$ cat src/rtl/fifo_rd_packer_pkg.sv
// Shared definitions for the FIFO read-side packer: byte width, FSM states
// and the width helper used for index and count fields.
package fifo_pkg;

    localparam int unsigned BYTE_W = 8;

    typedef enum logic {
        ST_FILL = 1'b0,
        ST_HOLD = 1'b1
    } state_e;

    function automatic int unsigned clog2(input int unsigned v);
        int unsigned r;
        r = 0;
        while ((64'd1 << r) < 64'(v)) r = r + 1;
        return r;
    endfunction

endpackage

$ cat src/rtl/fifo_rd_packer_if.sv
// FIFO read port plus packed-word valid/ready stream seen by fifo_rd_packer.
// master = packer side, slave = FIFO + downstream consumer side.
interface fifo_rd_packer_if
    import fifo_pkg::*;
#(
    parameter int unsigned BYTES = 4
);
    localparam int unsigned CW = clog2(BYTES + 1);

    logic                      empty;
    logic [BYTE_W-1:0]         read_data;
    logic                      signal_read;
    logic [BYTE_W*BYTES-1:0]   out_data;
    logic                      out_valid;
    logic                      out_ready;
    logic [CW-1:0]             out_count;

    modport master (
        input  empty,
        input  read_data,
        output signal_read,
        output out_data,
        output out_valid,
        input  out_ready,
        output out_count
    );

    modport slave (
        output empty,
        output read_data,
        input  signal_read,
        input  out_data,
        input  out_valid,
        output out_ready,
        input  out_count
    );

endinterface

$ cat src/rtl/fifo_rd_packer_pack_out_reg.sv
// Valid/ready output holding register: loads a word, drains on ready, and a
// load on the draining edge wins over the clear.
module pack_out_reg #(
    parameter int unsigned W  = 32,
    parameter int unsigned CW = 3
) (
    input  logic          clk,
    input  logic          rst,
    input  logic          load,
    input  logic [W-1:0]  load_data,
    input  logic [CW-1:0] load_count,
    input  logic          out_ready,
    output logic          out_valid,
    output logic [W-1:0]  out_data,
    output logic [CW-1:0] out_count,
    output logic          free
);

    logic          valid_q, valid_d;
    logic [W-1:0]  data_q,  data_d;
    logic [CW-1:0] count_q, count_d;

    assign free      = !valid_q || out_ready;
    assign out_valid = valid_q;
    assign out_data  = data_q;
    assign out_count = count_q;

    always_comb begin
        valid_d = valid_q;
        data_d  = data_q;
        count_d = count_q;
        if (load) begin
            valid_d = 1'b1;
            data_d  = load_data;
            count_d = load_count;
        end else if (valid_q && out_ready) begin
            valid_d = 1'b0;
        end
    end

    always_ff @(posedge clk) begin
        if (rst) begin
            valid_q <= 1'b0;
            data_q  <= '0;
            count_q <= '0;
        end else begin
            valid_q <= valid_d;
            data_q  <= data_d;
            count_q <= count_d;
        end
    end

endmodule

$ cat src/rtl/fifo_rd_packer.sv
// Pops bytes from the async FIFO read port and packs BYTES of them,
// little-endian, into words. Define PACKER_FLUSH_EN to flush idle partial words.
module fifo_rd_packer
    import fifo_pkg::*;
#(
    parameter int unsigned BYTES        = 4,
    parameter int unsigned FLUSH_CYCLES = 16
) (
    input  logic                  rclk,
    input  logic                  rst,
    fifo_rd_packer_if.master      bus
);

    localparam int unsigned IW = clog2(BYTES);
    localparam int unsigned CW = clog2(BYTES + 1);
    localparam int unsigned DW = BYTE_W * BYTES;
    localparam logic [IW-1:0] IDX_LAST = IW'(BYTES - 1);

    if (BYTES < 2 || BYTES > 16 || FLUSH_CYCLES < 1) begin : g_bad_param
        $error("fifo_rd_packer: BYTES must be 2..16 and FLUSH_CYCLES >= 1");
    end

    state_e            state_q, state_d;
    logic [IW-1:0]     idx_q,   idx_d;
    logic [BYTE_W-1:0] acc_q [BYTES];
    logic [BYTE_W-1:0] acc_d [BYTES];

    logic          pop;
    logic          out_free;
    logic          load;
    logic [DW-1:0] load_data;
    logic [CW-1:0] load_count;

    assign pop             = !rst && !bus.empty && (state_q == ST_FILL);
    assign bus.signal_read = pop;

`ifdef PACKER_FLUSH_EN
    localparam int unsigned FW = clog2(FLUSH_CYCLES + 1);
    localparam logic [FW-1:0] FLUSH_MAX = FW'(FLUSH_CYCLES);

    logic [FW-1:0] flush_cnt_q, flush_cnt_d;

    // Counter saturates so a flush blocked by a busy output stays eligible.
    always_comb begin
        flush_cnt_d = flush_cnt_q;
        if (pop || load) begin
            flush_cnt_d = '0;
        end else if (state_q == ST_FILL && idx_q != '0 && flush_cnt_q != FLUSH_MAX) begin
            flush_cnt_d = flush_cnt_q + 1'b1;
        end
    end

    always_ff @(posedge rclk) begin
        if (rst) flush_cnt_q <= '0;
        else     flush_cnt_q <= flush_cnt_d;
    end
`endif

    always_comb begin
        state_d    = state_q;
        idx_d      = idx_q;
        acc_d      = acc_q;
        load       = 1'b0;
        load_count = CW'(BYTES);
        for (int unsigned k = 0; k < BYTES; k++) begin
            load_data[k*BYTE_W +: BYTE_W] = acc_q[k];
        end

        case (state_q)
            ST_FILL: begin
                if (pop) begin
                    if (idx_q == IDX_LAST) begin
                        if (out_free) begin
                            load = 1'b1;
                            load_data[DW-1 -: BYTE_W] = bus.read_data;
                            idx_d = '0;
                        end else begin
                            acc_d[IDX_LAST] = bus.read_data;
                            state_d = ST_HOLD;
                        end
                    end else begin
                        acc_d[idx_q] = bus.read_data;
                        idx_d = idx_q + 1'b1;
                    end
                end
`ifdef PACKER_FLUSH_EN
                else if (idx_q != '0 && flush_cnt_q == FLUSH_MAX && out_free) begin
                    load = 1'b1;
                    for (int unsigned k = 0; k < BYTES; k++) begin
                        if (k >= 32'(idx_q)) load_data[k*BYTE_W +: BYTE_W] = '0;
                    end
                    load_count = CW'(idx_q);
                    idx_d = '0;
                end
`endif
            end
            ST_HOLD: begin
                if (out_free) begin
                    load    = 1'b1;
                    idx_d   = '0;
                    state_d = ST_FILL;
                end
            end
            default: state_d = ST_FILL;
        endcase
    end

    always_ff @(posedge rclk) begin
        if (rst) begin
            state_q <= ST_FILL;
            idx_q   <= '0;
            acc_q   <= '{default: '0};
        end else begin
            state_q <= state_d;
            idx_q   <= idx_d;
            acc_q   <= acc_d;
        end
    end

    pack_out_reg #(
        .W  (DW),
        .CW (CW)
    ) u_out_reg (
        .clk        (rclk),
        .rst        (rst),
        .load       (load),
        .load_data  (load_data),
        .load_count (load_count),
        .out_ready  (bus.out_ready),
        .out_valid  (bus.out_valid),
        .out_data   (bus.out_data),
        .out_count  (bus.out_count),
        .free       (out_free)
    );

endmodule

$ cat src/flat_wrapper.sv
// flat-port wrapper written by rule: the top's interface ports become plain ports
module fifo_rd_packer_flat import fifo_pkg::*;
#(
    parameter int unsigned BYTES        = 4,
    parameter int unsigned FLUSH_CYCLES = 16
)
  (rclk, rst, bus_empty, bus_read_data, bus_signal_read, bus_out_data, bus_out_valid, bus_out_ready, bus_out_count);
  fifo_rd_packer_if #(.BYTES(BYTES)) bus_i ();
  input  logic rclk;
  input  logic rst;
  input wire logic [$bits(bus_i.empty)-1:0] bus_empty;
  input wire logic [$bits(bus_i.read_data)-1:0] bus_read_data;
  output wire logic [$bits(bus_i.signal_read)-1:0] bus_signal_read;
  output wire logic [$bits(bus_i.out_data)-1:0] bus_out_data;
  output wire logic [$bits(bus_i.out_valid)-1:0] bus_out_valid;
  input wire logic [$bits(bus_i.out_ready)-1:0] bus_out_ready;
  output wire logic [$bits(bus_i.out_count)-1:0] bus_out_count;
  assign bus_i.empty = bus_empty;
  assign bus_i.read_data = bus_read_data;
  assign bus_signal_read = bus_i.signal_read;
  assign bus_out_data = bus_i.out_data;
  assign bus_out_valid = bus_i.out_valid;
  assign bus_i.out_ready = bus_out_ready;
  assign bus_out_count = bus_i.out_count;
  fifo_rd_packer #(.BYTES(BYTES), .FLUSH_CYCLES(FLUSH_CYCLES)) u_core (.rclk(rclk), .rst(rst), .bus(bus_i));
endmodule
$ cat config.mk
export PLATFORM = ihp-sg13g2
export DESIGN_NAME = fifo_rd_packer_flat
export DESIGN_NICKNAME = d
export VERILOG_FILES = /design/src/rtl/fifo_rd_packer_pkg.sv /design/src/rtl/fifo_rd_packer_if.sv /design/src/rtl/fifo_rd_packer_pack_out_reg.sv /design/src/rtl/fifo_rd_packer.sv /design/src/flat_wrapper.sv
export SDC_FILE = /design/constraint.sdc
export NUM_CORES = 1
export LEC_CHECK = 0
export ABC_AREA = 1
export BUFFER_PORTS_ARGS = -buffer_cell sg13g2_buf_2
export CAP_MARGIN = 10
export CORE_ASPECT_RATIO = 0.5
export CORE_MARGIN = 22
export CORE_UTILIZATION = 50
export DETAILED_ROUTE_END_ITERATION = 8
export GPL_TIMING_DRIVEN = 0
export PLACE_DENSITY_LB_ADDON = 0.12
export SYNTH_ARGS = -nofsm -noshare
export SYNTH_HDL_FRONTEND = slang
export SYNTH_SLANG_ARGS = --single-unit
$ cat constraint.sdc
create_clock -name rclk -period 0.9 [get_ports rclk]
set_input_delay 0.225 -clock rclk [delete_from_list [all_inputs] [get_ports rclk]]
set_output_delay 0.225 -clock rclk [all_outputs]
set_load 0.01 [all_outputs]
==> out/results.tsv, run 1 <==
metric	value	unit
synth unique cells	22	
worst reg-to-reg setup slack	-0.32	ns
setup TNS	-15.50	ns
drt wl/cell	26.2	µm
Max Clock Skew	0.00488	ns
Pleak	233	nW
root buf cell	buf_8	
violated checks	fanout limit, setup timing	
Non-Filler Instances	614	
Die Ht	122	µm
worst skew pair latency	0.30	ns
final period utilization	1.35	
Slew HR	0.888	
most common cell after layout, fill and taps aside	tiehi	
CTS tree	built	
Peak Freq	821	MHz
DRC Markers	0	
endpoint type of the worst setup path	flip-flop	
Core Region	11800	µm²
Hold Path Depth	3	
R2R Path End	u_core.u_out_reg.out_data[27]	
clk sinks	69	
grt ovf	0	
DRT antenna net count	0	
Total Routing Usage GR	0.0815	
starting density of the core	0.517	
fin crit period	1.22	ns
register area share after synthesis	0.556	
Placed Area	7180	µm²
most frequent cells in the layout	tiehi, nor2_2, dfrbpq_1	
Site Rows	20	
Via density	5.55	
Hold Crit Start	bus_read_data[0]	
PortBufs	46	
Slew @ Worst Pin	0.280	ns
WHS Endpoint	u_core.acc_q[8]	
total placed cells including tap cells	546	
final core utilization	0.808	
antenna violations before repair	0	
H-tree depth	4	
Tapcell Cnt	0	
Die Wd	200	µm
WP data required	1.08	ns
status	finished with violations	
CTS clk-pin slew, worst paths	0.03	ns
clk buf depth	2	
Max Slew Vio Count	0	
CP cell instances	inv_4 -> o21ai_1 -> buf_2 -> buf_8 -> nand3_1 -> buf_4 -> buf_16 -> inv_16 -> buf_16 -> buf_16 -> nor2b_2 -> nor2_2	
detailed-route via count	3410	
final setup violation count	70	
layout cell share with drive strength beyond 1	0.366	
TritonCTS Buffers	17	
slowest stage cell, crit path	dfrbpq_2	
die area	24400	µm²
Critical Path Start Type	flip-flop	
worst vdd ir	23.1	mV
post-route setup slack	-0.319	ns
Setup CP Type	flip-flop to flip-flop	
first-pass GRT wire length	21.5	mm
routed wire length	16.1	mm
Buffers & Inverters on Critical Path	8	
Worst EP arrival	1.40	ns
# diodes	0	
max-fanout violation count	1	
largest net degree at the start of global routing	17	
power per standard cell area	900	nW/µm²
crit path max fanout	8	
RSZ-0062 raised after global routing	yes	
Iter 0 DRT Violations	164	
Hold Fails Final Rpt	0	
CP top delay family	buffers and inverters	
Worst Setup SP	u_core.state_q	
first drt pass iteration count	4	
I/O pin cnt	49	
Synth Instances	405	
vias in the first global route	3249	
RR Startpoint	u_core.state_q	
Finished Cell Area	9510	µm²
Worst Reg-to-Reg Cells	12	
Final #Nets	617	
Syn Area/Cell	15.0	µm²
GPL Wtd Cong	0.491	
Ys Warns	1	
Yosys reg bits	69	
Yosys top cell by area	dfrbpq_1	
max incr delay on CP	0.20	ns
synthesized cell area	6080	µm²
top cell type's share of synthesized area	0.556	
dpl hpwl	9.30	mm
class of the worst hold path	input pin to flip-flop	
cts hold-fix bufs	0	
DP Worst Slack	-0.783	ns
top cells by area, synth	dfrbpq_1, nor2_1, nand2_1	
Layout area overhead	56.4	%
Max Cap Viol	0	
most frequent CP cell	buf_16	
[timing repair]
item                                    in CTS  in global routing
cloned                                       0                  0
setup buffers                               36                  9
endpoints found under the setup margin      70                 70
resized for setup                          128                 72
pin swaps                                   35                 35
[state kept, by name, indices dropped and copies added (netlist names)]
| register | count |
|---|---|
| u_core.acc_q | 32 |
| u_core.idx_q | 2 |
| u_core.state_q | 1 |
| u_core.u_out_reg.out_count | 1 |
| u_core.u_out_reg.out_data | 32 |
| u_core.u_out_reg.out_valid | 1 |
[stage by stage]
| stage | hold slack (ns) | total power, mW |
|---|---|---|
| 2_1_floorplan | 0.285 | 4.45 |
| 3_3_place_gp | 0.286 | 4.54 |
| 3_5_place_dp | 0.297 | 4.56 |
| 4_1_cts | 0.153 | 8.46 |
| 5_1_grt | 0.175 | 8.75 |
| 6_report | 0.175 | 8.56 |
[worst max-delay path by stage]
stage / end / slack (ns) / cells after the start
after global routing: u_core.acc_q[24] / -0.41 / 9
after floorplan: u_core.u_out_reg.out_data[24] / -0.05 / 8
after CTS: u_core.u_out_reg.out_data[26] / -0.19 / 12
final: u_core.u_out_reg.out_data[27] / -0.32 / 12
after detailed placement: u_core.u_out_reg.out_data[31] / -0.78 / 12
after global placement: u_core.u_out_reg.out_data[31] / -0.29 / 9
[area by class of cell]
cell class | instances | area, µm²
clock inverter | 11 | 59.9
clock buffer | 17 | 749
tie | 71 | 515
fill | 438 | 2250
timing repair buffer | 112 | 1440
inverter | 37 | 290
buffer | 25 | 368
sequential | 69 | 3390
multi-input combinational | 272 | 2690
[tightest hold or removal path, cell delays in order]
cell    delay, ns
buf_2        0.10
nor2_2       0.07
nor3_2       0.04
[routing by layer]
layer / vias to the layer above / wire length, µm / track usage
Metal4: 10 / 1570 / 0.00345
Metal5: - / 173 / 0
Metal2: 1529 / 7770 / 0.205
Metal1: 1681 / - / -
Metal3: 190 / 6610 / 0.129
[cells by family after synthesis]
kind of cell,Yosys count,synth area share
other,2,0.00239
flip-flops,69,0.556
buffers and inverters,62,0.0776
AO/OA/AOI/OAI,5,0.00746
AND/OR/NAND/NOR,267,0.356
[cells in the mapped netlist]
| cell | n |
|---|---|
| tielo | 1 |
| dfrbpq_1 | 69 |
| nand2_1 | 54 |
| nor2_2 | 2 |
| inv_2 | 5 |
| buf_2 | 6 |
| buf_4 | 1 |
| inv_8 | 1 |
| nand3_1 | 14 |
| a21oi_1 | 4 |
| buf_8 | 3 |
| o21ai_1 | 1 |
| nor2_1 | 120 |
| inv_1 | 31 |
| tiehi | 1 |
| nor3_1 | 34 |
| nand2b_1 | 8 |
| nor2b_1 | 8 |
| nand4_1 | 24 |
| nor3_2 | 1 |
| buf_1 | 15 |
| nand2_2 | 2 |
[where the power goes]
part | total [mW] | internal, mW | switching (mW)
clock | 3.82 | 2.69 | 1.13
combinational | 0.466 | 0.190 | 0.276
sequential | 4.27 | 4.23 | 0.0329
total | 8.56 | 7.12 | 1.44
(Power assumes the default switching activity.)
==> run 2: changes to the inputs <==
--- a/config.mk
+++ b/config.mk
@@ -7,9 +7,10 @@
 export LEC_CHECK = 0
 export ABC_AREA = 1
-export BUFFER_PORTS_ARGS = -buffer_cell sg13g2_buf_2
+export BUFFER_PORTS_ARGS = -buffer_cell sg13g2_buf_4
 export CAP_MARGIN = 10
 export CORE_ASPECT_RATIO = 0.5
 export CORE_MARGIN = 22
 export CORE_UTILIZATION = 50
+export CTS_CLUSTER_SIZE = 4
 export DETAILED_ROUTE_END_ITERATION = 8
 export GPL_TIMING_DRIVEN = 0
==> constraint.sdc (replaced) <==
create_clock -name rclk -period 0.9 [get_ports rclk]
set_input_delay 0.045 -clock rclk [delete_from_list [all_inputs] [get_ports rclk]]
set_output_delay 0.045 -clock rclk [all_outputs]
set_load 0.01 [all_outputs]
==> run 2 against run 1 <==
  * The flow still finishes with violations (fanout limit, setup timing)
  * Utilization grew 4.3 points
  * Sequential cell count did not move
  * Wire length rose by 5.0%
  * Via count rose by 2.5%
  * First-iteration DRC count is 86% higher
  * Critical path depth shrank 3
  * Cell count rose by 1.8%
  * Combinational power up 19%
  * Clock-buffer cell count increased by 4
==> out/results.tsv, run 2 (synthesized netlist as in run 1, its figures left out) <==
metric	value	unit	change
status	finished with violations		
violated checks	fanout limit, setup timing		
clk sinks	69		unchanged
CTS clk-pin slew, worst paths	0.03	ns	about the same
clk buf depth	2		unchanged
RSZ-0062 raised after global routing	yes		
detailed-route via count	3496		+2.5%
Placed Area	7480	µm²	+4.1%
largest net degree at the start of global routing	17		unchanged
most frequent cells in the layout	nor2_1, tiehi, dfrbpq_1		
Die Ht	122	µm	unchanged
Final #Nets	624		+1.1%
Pleak	231	nW	-0.85%
CTS tree	built		
I/O pin cnt	49		unchanged
# diodes	0		unchanged
post-route setup slack	-0.311	ns	+0.00795 ns
worst vdd ir	7.82	mV	-66%
max-fanout violation count	1		unchanged
grt ovf	0		unchanged
final setup violation count	70		unchanged
Worst EP arrival	1.39	ns	about the same
most common cell after layout, fill and taps aside	nor2_1		
root buf cell	buf_8		
DR top layer	Metal5		
WP data required	1.08	ns	about the same
first-pass GRT wire length	23.0	mm	+6.9%
layout cell share with drive strength beyond 1	0.346		-0.0208
power per standard cell area	871	nW/µm²	-3.2%
slowest stage cell, crit path	dfrbpq_2		
sw frac	0.170		+0.00190
crit path max fanout	8		unchanged
TritonCTS Buffers	17		unchanged
routed wire length	16.9	mm	+5.0%
vias in the first global route	3339		+2.8%
DP Worst Slack	-0.746	ns	+0.0378 ns
starting density of the core	0.517		unchanged
H-tree depth	4		unchanged
CP cell instances	nand2_2 -> buf_1 -> nor2_2 -> buf_2 -> nand2_2 -> nand2_1 -> nand2_1 -> nor2b_2 -> nor2_2		
PortBufs	46		unchanged
fin crit period	1.21	ns	-0.00795 ns
Slew @ Worst Pin	0.268	ns	-0.0116 ns
Max Cap Viol	0		unchanged
Core Region	11800	µm²	unchanged
first drt pass iteration count	4		unchanged
Total Routing Usage GR	0.0865		+0.00496
drt wl/cell	27.1	µm	+3.2%
Setup CP Type	flip-flop to flip-flop		
Filler Cell Count	335		-24%
DRT antenna net count	0		unchanged
endpoint type of the worst setup path	flip-flop		
Seq pwr share	0.489		-0.010
total placed cells including tap cells	546		unchanged
Metal4 routed WL	1.33	mm	-15%
Max Clock Skew	0.00380	ns	-0.00108 ns
antenna violations before repair	0		unchanged
wire length on Metal2	8.15	mm	+5.0%
Site Rows	20		unchanged
Layout area overhead	64.7	%	
final period utilization	1.35		-0.00883
Die Wd	200	µm	unchanged
Critical Path Start Type	flip-flop		
Non-Filler Instances	625		+1.8%
DRC Markers	0		unchanged
Finished Cell Area	10000	µm²	+5.3%
setup TNS	-16.40	ns	-0.900 ns
class of the worst hold path	input pin to flip-flop		
Metal3 routed WL	7.37	mm	+12%
Gate power share	0.064		+0.010
Max Slew Vio Count	0		unchanged
Clk pwr share	0.447		about the same
Slew HR	0.893		+0.00463
final core utilization	0.851		+0.0429
switching pwr	1.48	mW	+3.1%
Iter 0 DRT Violations	305		+86%
die area	24400	µm²	unchanged
Peak Freq	826	MHz	+0.66%
Internal Pwr Total	7.24	mW	+1.7%
worst skew pair latency	0.29	ns	about the same
max incr delay on CP	0.21	ns	about the same
dpl hpwl	9.13	mm	-1.8%
Hold Fails Final Rpt	0		unchanged
Tapcell Cnt	0		unchanged
Via density	5.59		+0.72%
GPL Wtd Cong	0.498		+1.4%
==> run 2: cell count changes in the layout (fill, tap and decap cells not counted), sizes merged <==
cell         change
dlygate4sd3      +8
buf              +3
==> run 2: final cells by class <==
cell class / instances / area (µm²) / share of cell area
buffer: 24 / 363 / 0.0363
clock buffer: 21 / 778 / 0.0778
inverter: 37 / 290 / 0.0290
timing repair buffer: 120 / 1960 / 0.196
multi-input combinational: 272 / 2660 / 0.266
sequential: 69 / 3390 / 0.338
clock inverter: 11 / 59.9 / 0.00598
tie: 71 / 515 / 0.0515
==> run 2: metrics by stage <==
stage	power (mW)	hold slack [ns]
detailed placement	4.58	0.262
finish	8.72	0.0428
global placement	4.56	0.255
CTS	8.64	0.00383
floorplan	4.46	0.168
global route	8.93	0.0250
==> run 2: final timing paths <==
path	slack [ns]	to	startpoint	cells after the start
worst max-delay path	-0.31	u_core.u_out_reg.out_data[31]	u_core.idx_q[1]	9
worst min-delay path	0.04	u_core.acc_q[9]	rst	3
worst max register to register	-0.31	u_core.u_out_reg.out_data[31]	u_core.idx_q[1]	9
worst min register to register	0.30	u_core.u_out_reg.out_data[3]	u_core.u_out_reg.out_data[3]	2
==> run 2: what timing repair did <==
| item | in CTS | in global routing |
|---|---|---|
| endpoints found under the setup margin | 70 | 70 |
| hold buffers | 8 | 0 |
| gates resized for setup | 147 | 44 |
| pin swaps | 41 | 24 |
| setup buffers | 33 | 8 |
| endpoints found under the hold margin | 30 | 0 |
==> run 2: worst max-delay path: cells and delay by family, from the launching register on <==
family                 cells  cell delay (ns)
buffers and inverters      2             0.27
and+or+nand+nor            7             0.61
DFF                        1             0.21
==> run 2: metal layers <==
layer,global-route usage,vias to the layer above
Metal5,0,-
Metal4,0.00326,6
Metal3,0.136,182
Metal2,0.218,1599
Metal1,-,1709
==> run 2: power groups by stage <==
stage	clock network, mW	registers (mW)	logic [mW]
floorplan	0	4.29	0.167
global route	4.08	4.27	0.589
detailed placement	0	4.29	0.287
CTS	3.91	4.26	0.476
global placement	0	4.29	0.266
finish	3.90	4.27	0.556
==> run 3: changes to the inputs <==
- CELL_PAD_IN_SITES_DETAIL_PLACEMENT: default -> 1
- CELL_PAD_IN_SITES_GLOBAL_PLACEMENT: default -> 1
- CORE_UTILIZATION: 50 -> 40
- TNS_END_PERCENT: default -> 30
==> run 3 against run 2 <==
  * The run still ends with fanout limit, setup timing unresolved
  * Via count down 11%
  * Cell area fell by 6.9%
  * Utilization fell by 21 points
  * Clock skew grew 0.0043 ns
  * Cell count fell by 2.6%
  * Critical endpoint is now u_core.u_out_reg.out_data[24]
==> out/results.tsv, run 3 (synthesized netlist as in run 1, its figures left out) <==
metric	value	unit	change
H-tree depth	4		unchanged
Tapcell Cnt	0		unchanged
WP data required	1.08	ns	about the same
first drt pass iteration count	4		unchanged
drt wl/cell	24.9	µm	-8.0%
GPL Wtd Cong	0.495		-0.60%
Filler Cell Count	946		+180%
CTS clk-pin slew, worst paths	0.03	ns	about the same
worst reg-to-reg setup slack	-0.31	ns	about the same
DRT antenna net count	0		unchanged
Max Clock Skew	0.00805	ns	+0.00426 ns
routed wire length	15.2	mm	-10%
vias in the first global route	3352		+0.39%
max-fanout violation count	1		unchanged
root buf cell	buf_8		
endpoint type of the worst setup path	flip-flop		
clk buf depth	2		unchanged
antenna violations before repair	0		unchanged
Iter 0 DRT Violations	111		-64%
Critical Path Start Type	flip-flop		
Peak Freq	827	MHz	about the same
final period utilization	1.34		about the same
fin crit period	1.21	ns	-0.000809 ns
Hold Crit Start	rst		
Slew HR	0.907		+0.0136
power per standard cell area	920	nW/µm²	+5.6%
Slew @ Worst Pin	0.234	ns	-0.0341 ns
dpl hpwl	10.3	mm	+13%
starting density of the core	0.421		-0.0963
Via density	5.11		-8.7%
first-pass GRT wire length	22.9	mm	-0.50%
detailed-route via count	3111		-11%
RR Startpoint	u_core.state_q		
Finished Cell Area	9320	µm²	-6.9%
FF+latch area	3390	µm²	unchanged
Hold Fails Final Rpt	0		unchanged
TritonCTS Buffers	17		unchanged
largest net degree at the start of global routing	17		unchanged
Pleak	335	nW	+45%
Placed Area	7480	µm²	unchanged
worst skew pair latency	0.30	ns	about the same
layout cell share with drive strength beyond 1	0.253		-0.0927
DRC Markers	0		unchanged
Max Cap Viol	0		unchanged
Setup CP Type	flip-flop to flip-flop		
Worst EP arrival	1.39	ns	about the same
Final #Nets	608		-2.6%
Die Ht	131	µm	+7.5%
footprint of the multi-input gates	2400	µm²	-10%
Worst Reg-to-Reg Cells	12		+3
violated checks	fanout limit, setup timing		
final setup violation count	70		unchanged
worst vdd ir	18.5	mV	+140%
R2R Path End	u_core.u_out_reg.out_data[24]		
CTS tree	built		
Hold Path Depth	3		unchanged
grt ovf	0		unchanged
Core Region	14400	µm²	+23%
class of the worst hold path	input pin to flip-flop		
most frequent cells in the layout	nor2_1, tiehi, dfrbpq_1		
post-route setup slack	-0.310	ns	+0.000809 ns
clk sinks	69		unchanged
RSZ-0062 raised after global routing	yes		
WHS Endpoint	u_core.acc_q[9]		
status	finished with violations		
Layout area overhead	53.4	%	
crit path max fanout	8		unchanged
Site Rows	22		+10%
Total Routing Usage GR	0.0723		-0.0142
# diodes	0		unchanged
die area	28600	µm²	+17%
final core utilization	0.645		-0.206
Die Wd	218	µm	+9.2%
most common cell after layout, fill and taps aside	nor2_1		
I/O pin cnt	49		unchanged
PortBufs	46		unchanged
Max Slew Vio Count	0		unchanged
[run 3: cell count changes in the layout (fill, tap and decap cells not counted), sizes merged]
cell / delta
buf: -16
[run 3: area by class of cell]
type / instances / area share
Inverter: 37 / 0.0310
Buffer: 25 / 0.0374
Clock inverter: 11 / 0.00642
Timing Repair Buffer: 103 / 0.166
Clock buffer: 21 / 0.0835
Sequential cell: 69 / 0.363
Multi-Input combinational cell: 272 / 0.257
Tie cell: 71 / 0.0553
[run 3: power breakdown]
part / total (mW) / switching [mW] / internal, mW
combinational: 0.415 / 0.237 / 0.178
clock: 3.90 / 1.15 / 2.74
sequential: 4.26 / 0.0252 / 4.23
total: 8.57 / 1.42 / 7.16
[run 3: layer usage]
metal / wire (µm) / vias up / share of wire / track usage
Metal1: - / 1665 / - / -
Metal2: 8180 / 1414 / 0.54 / 0.176
Metal3: 6860 / 32 / 0.45 / 0.119
Metal4: 128 / 0 / 0.0084 / 0
Metal5: 0 / - / 0 / 0
[run 3: worst max-delay path by stage]
stage                              start                            end  slack, ns  cells past startpoint
after CTS                 u_core.state_q  u_core.u_out_reg.out_data[27]      -0.25                     12
after floorplan           u_core.state_q  u_core.u_out_reg.out_data[24]      -0.02                      9
final                     u_core.state_q  u_core.u_out_reg.out_data[24]      -0.31                     12
after detailed placement  u_core.state_q  u_core.u_out_reg.out_data[26]      -0.74                     12
after global routing      u_core.state_q  u_core.u_out_reg.out_data[24]      -0.37                     12
after global placement    u_core.state_q  u_core.u_out_reg.out_data[24]      -0.16                      9
[run 3: what timing repair did]
item	in CTS	in global routing
hold buffers	8	0
setup buffers	17	7
resized for setup	79	28
hold endpoints to repair	30	0
setup endpoints to repair	70	70
pin swaps	22	10
[run 3: worst max-delay path, stage by stage (launching register included)]
cell,delay (ns)
dfrbpq_2,0.21
inv_4,0.03
buf_1,0.07
nand2_2,0.07
buf_8,0.09
nand3_1,0.13
buf_8,0.12
buf_16,0.08
inv_16,0.03
buf_16,0.07
buf_16,0.06
nor2b_2,0.10
nor2_2,0.04
[run 3: metrics by stage]
| stage | TNS [ns] | cells | hold WS (ns) | setup slack (ns) | power (mW) |
|---|---|---|---|---|---|
| after floorplan | -0.112 | 474 | 0.168 | -0.0187 | 4.46 |
| after global placement | -7.70 | 520 | 0.263 | -0.156 | 4.57 |
| after detailed placement | -30.47 | 546 | 0.272 | -0.739 | 4.59 |
| after CTS | -9.73 | 603 | 0.0103 | -0.249 | 8.60 |
| after global routing | -17.29 | 609 | 0.0291 | -0.371 | 8.79 |
| final | -12.79 | 609 | 0.0228 | -0.310 | 8.57 |
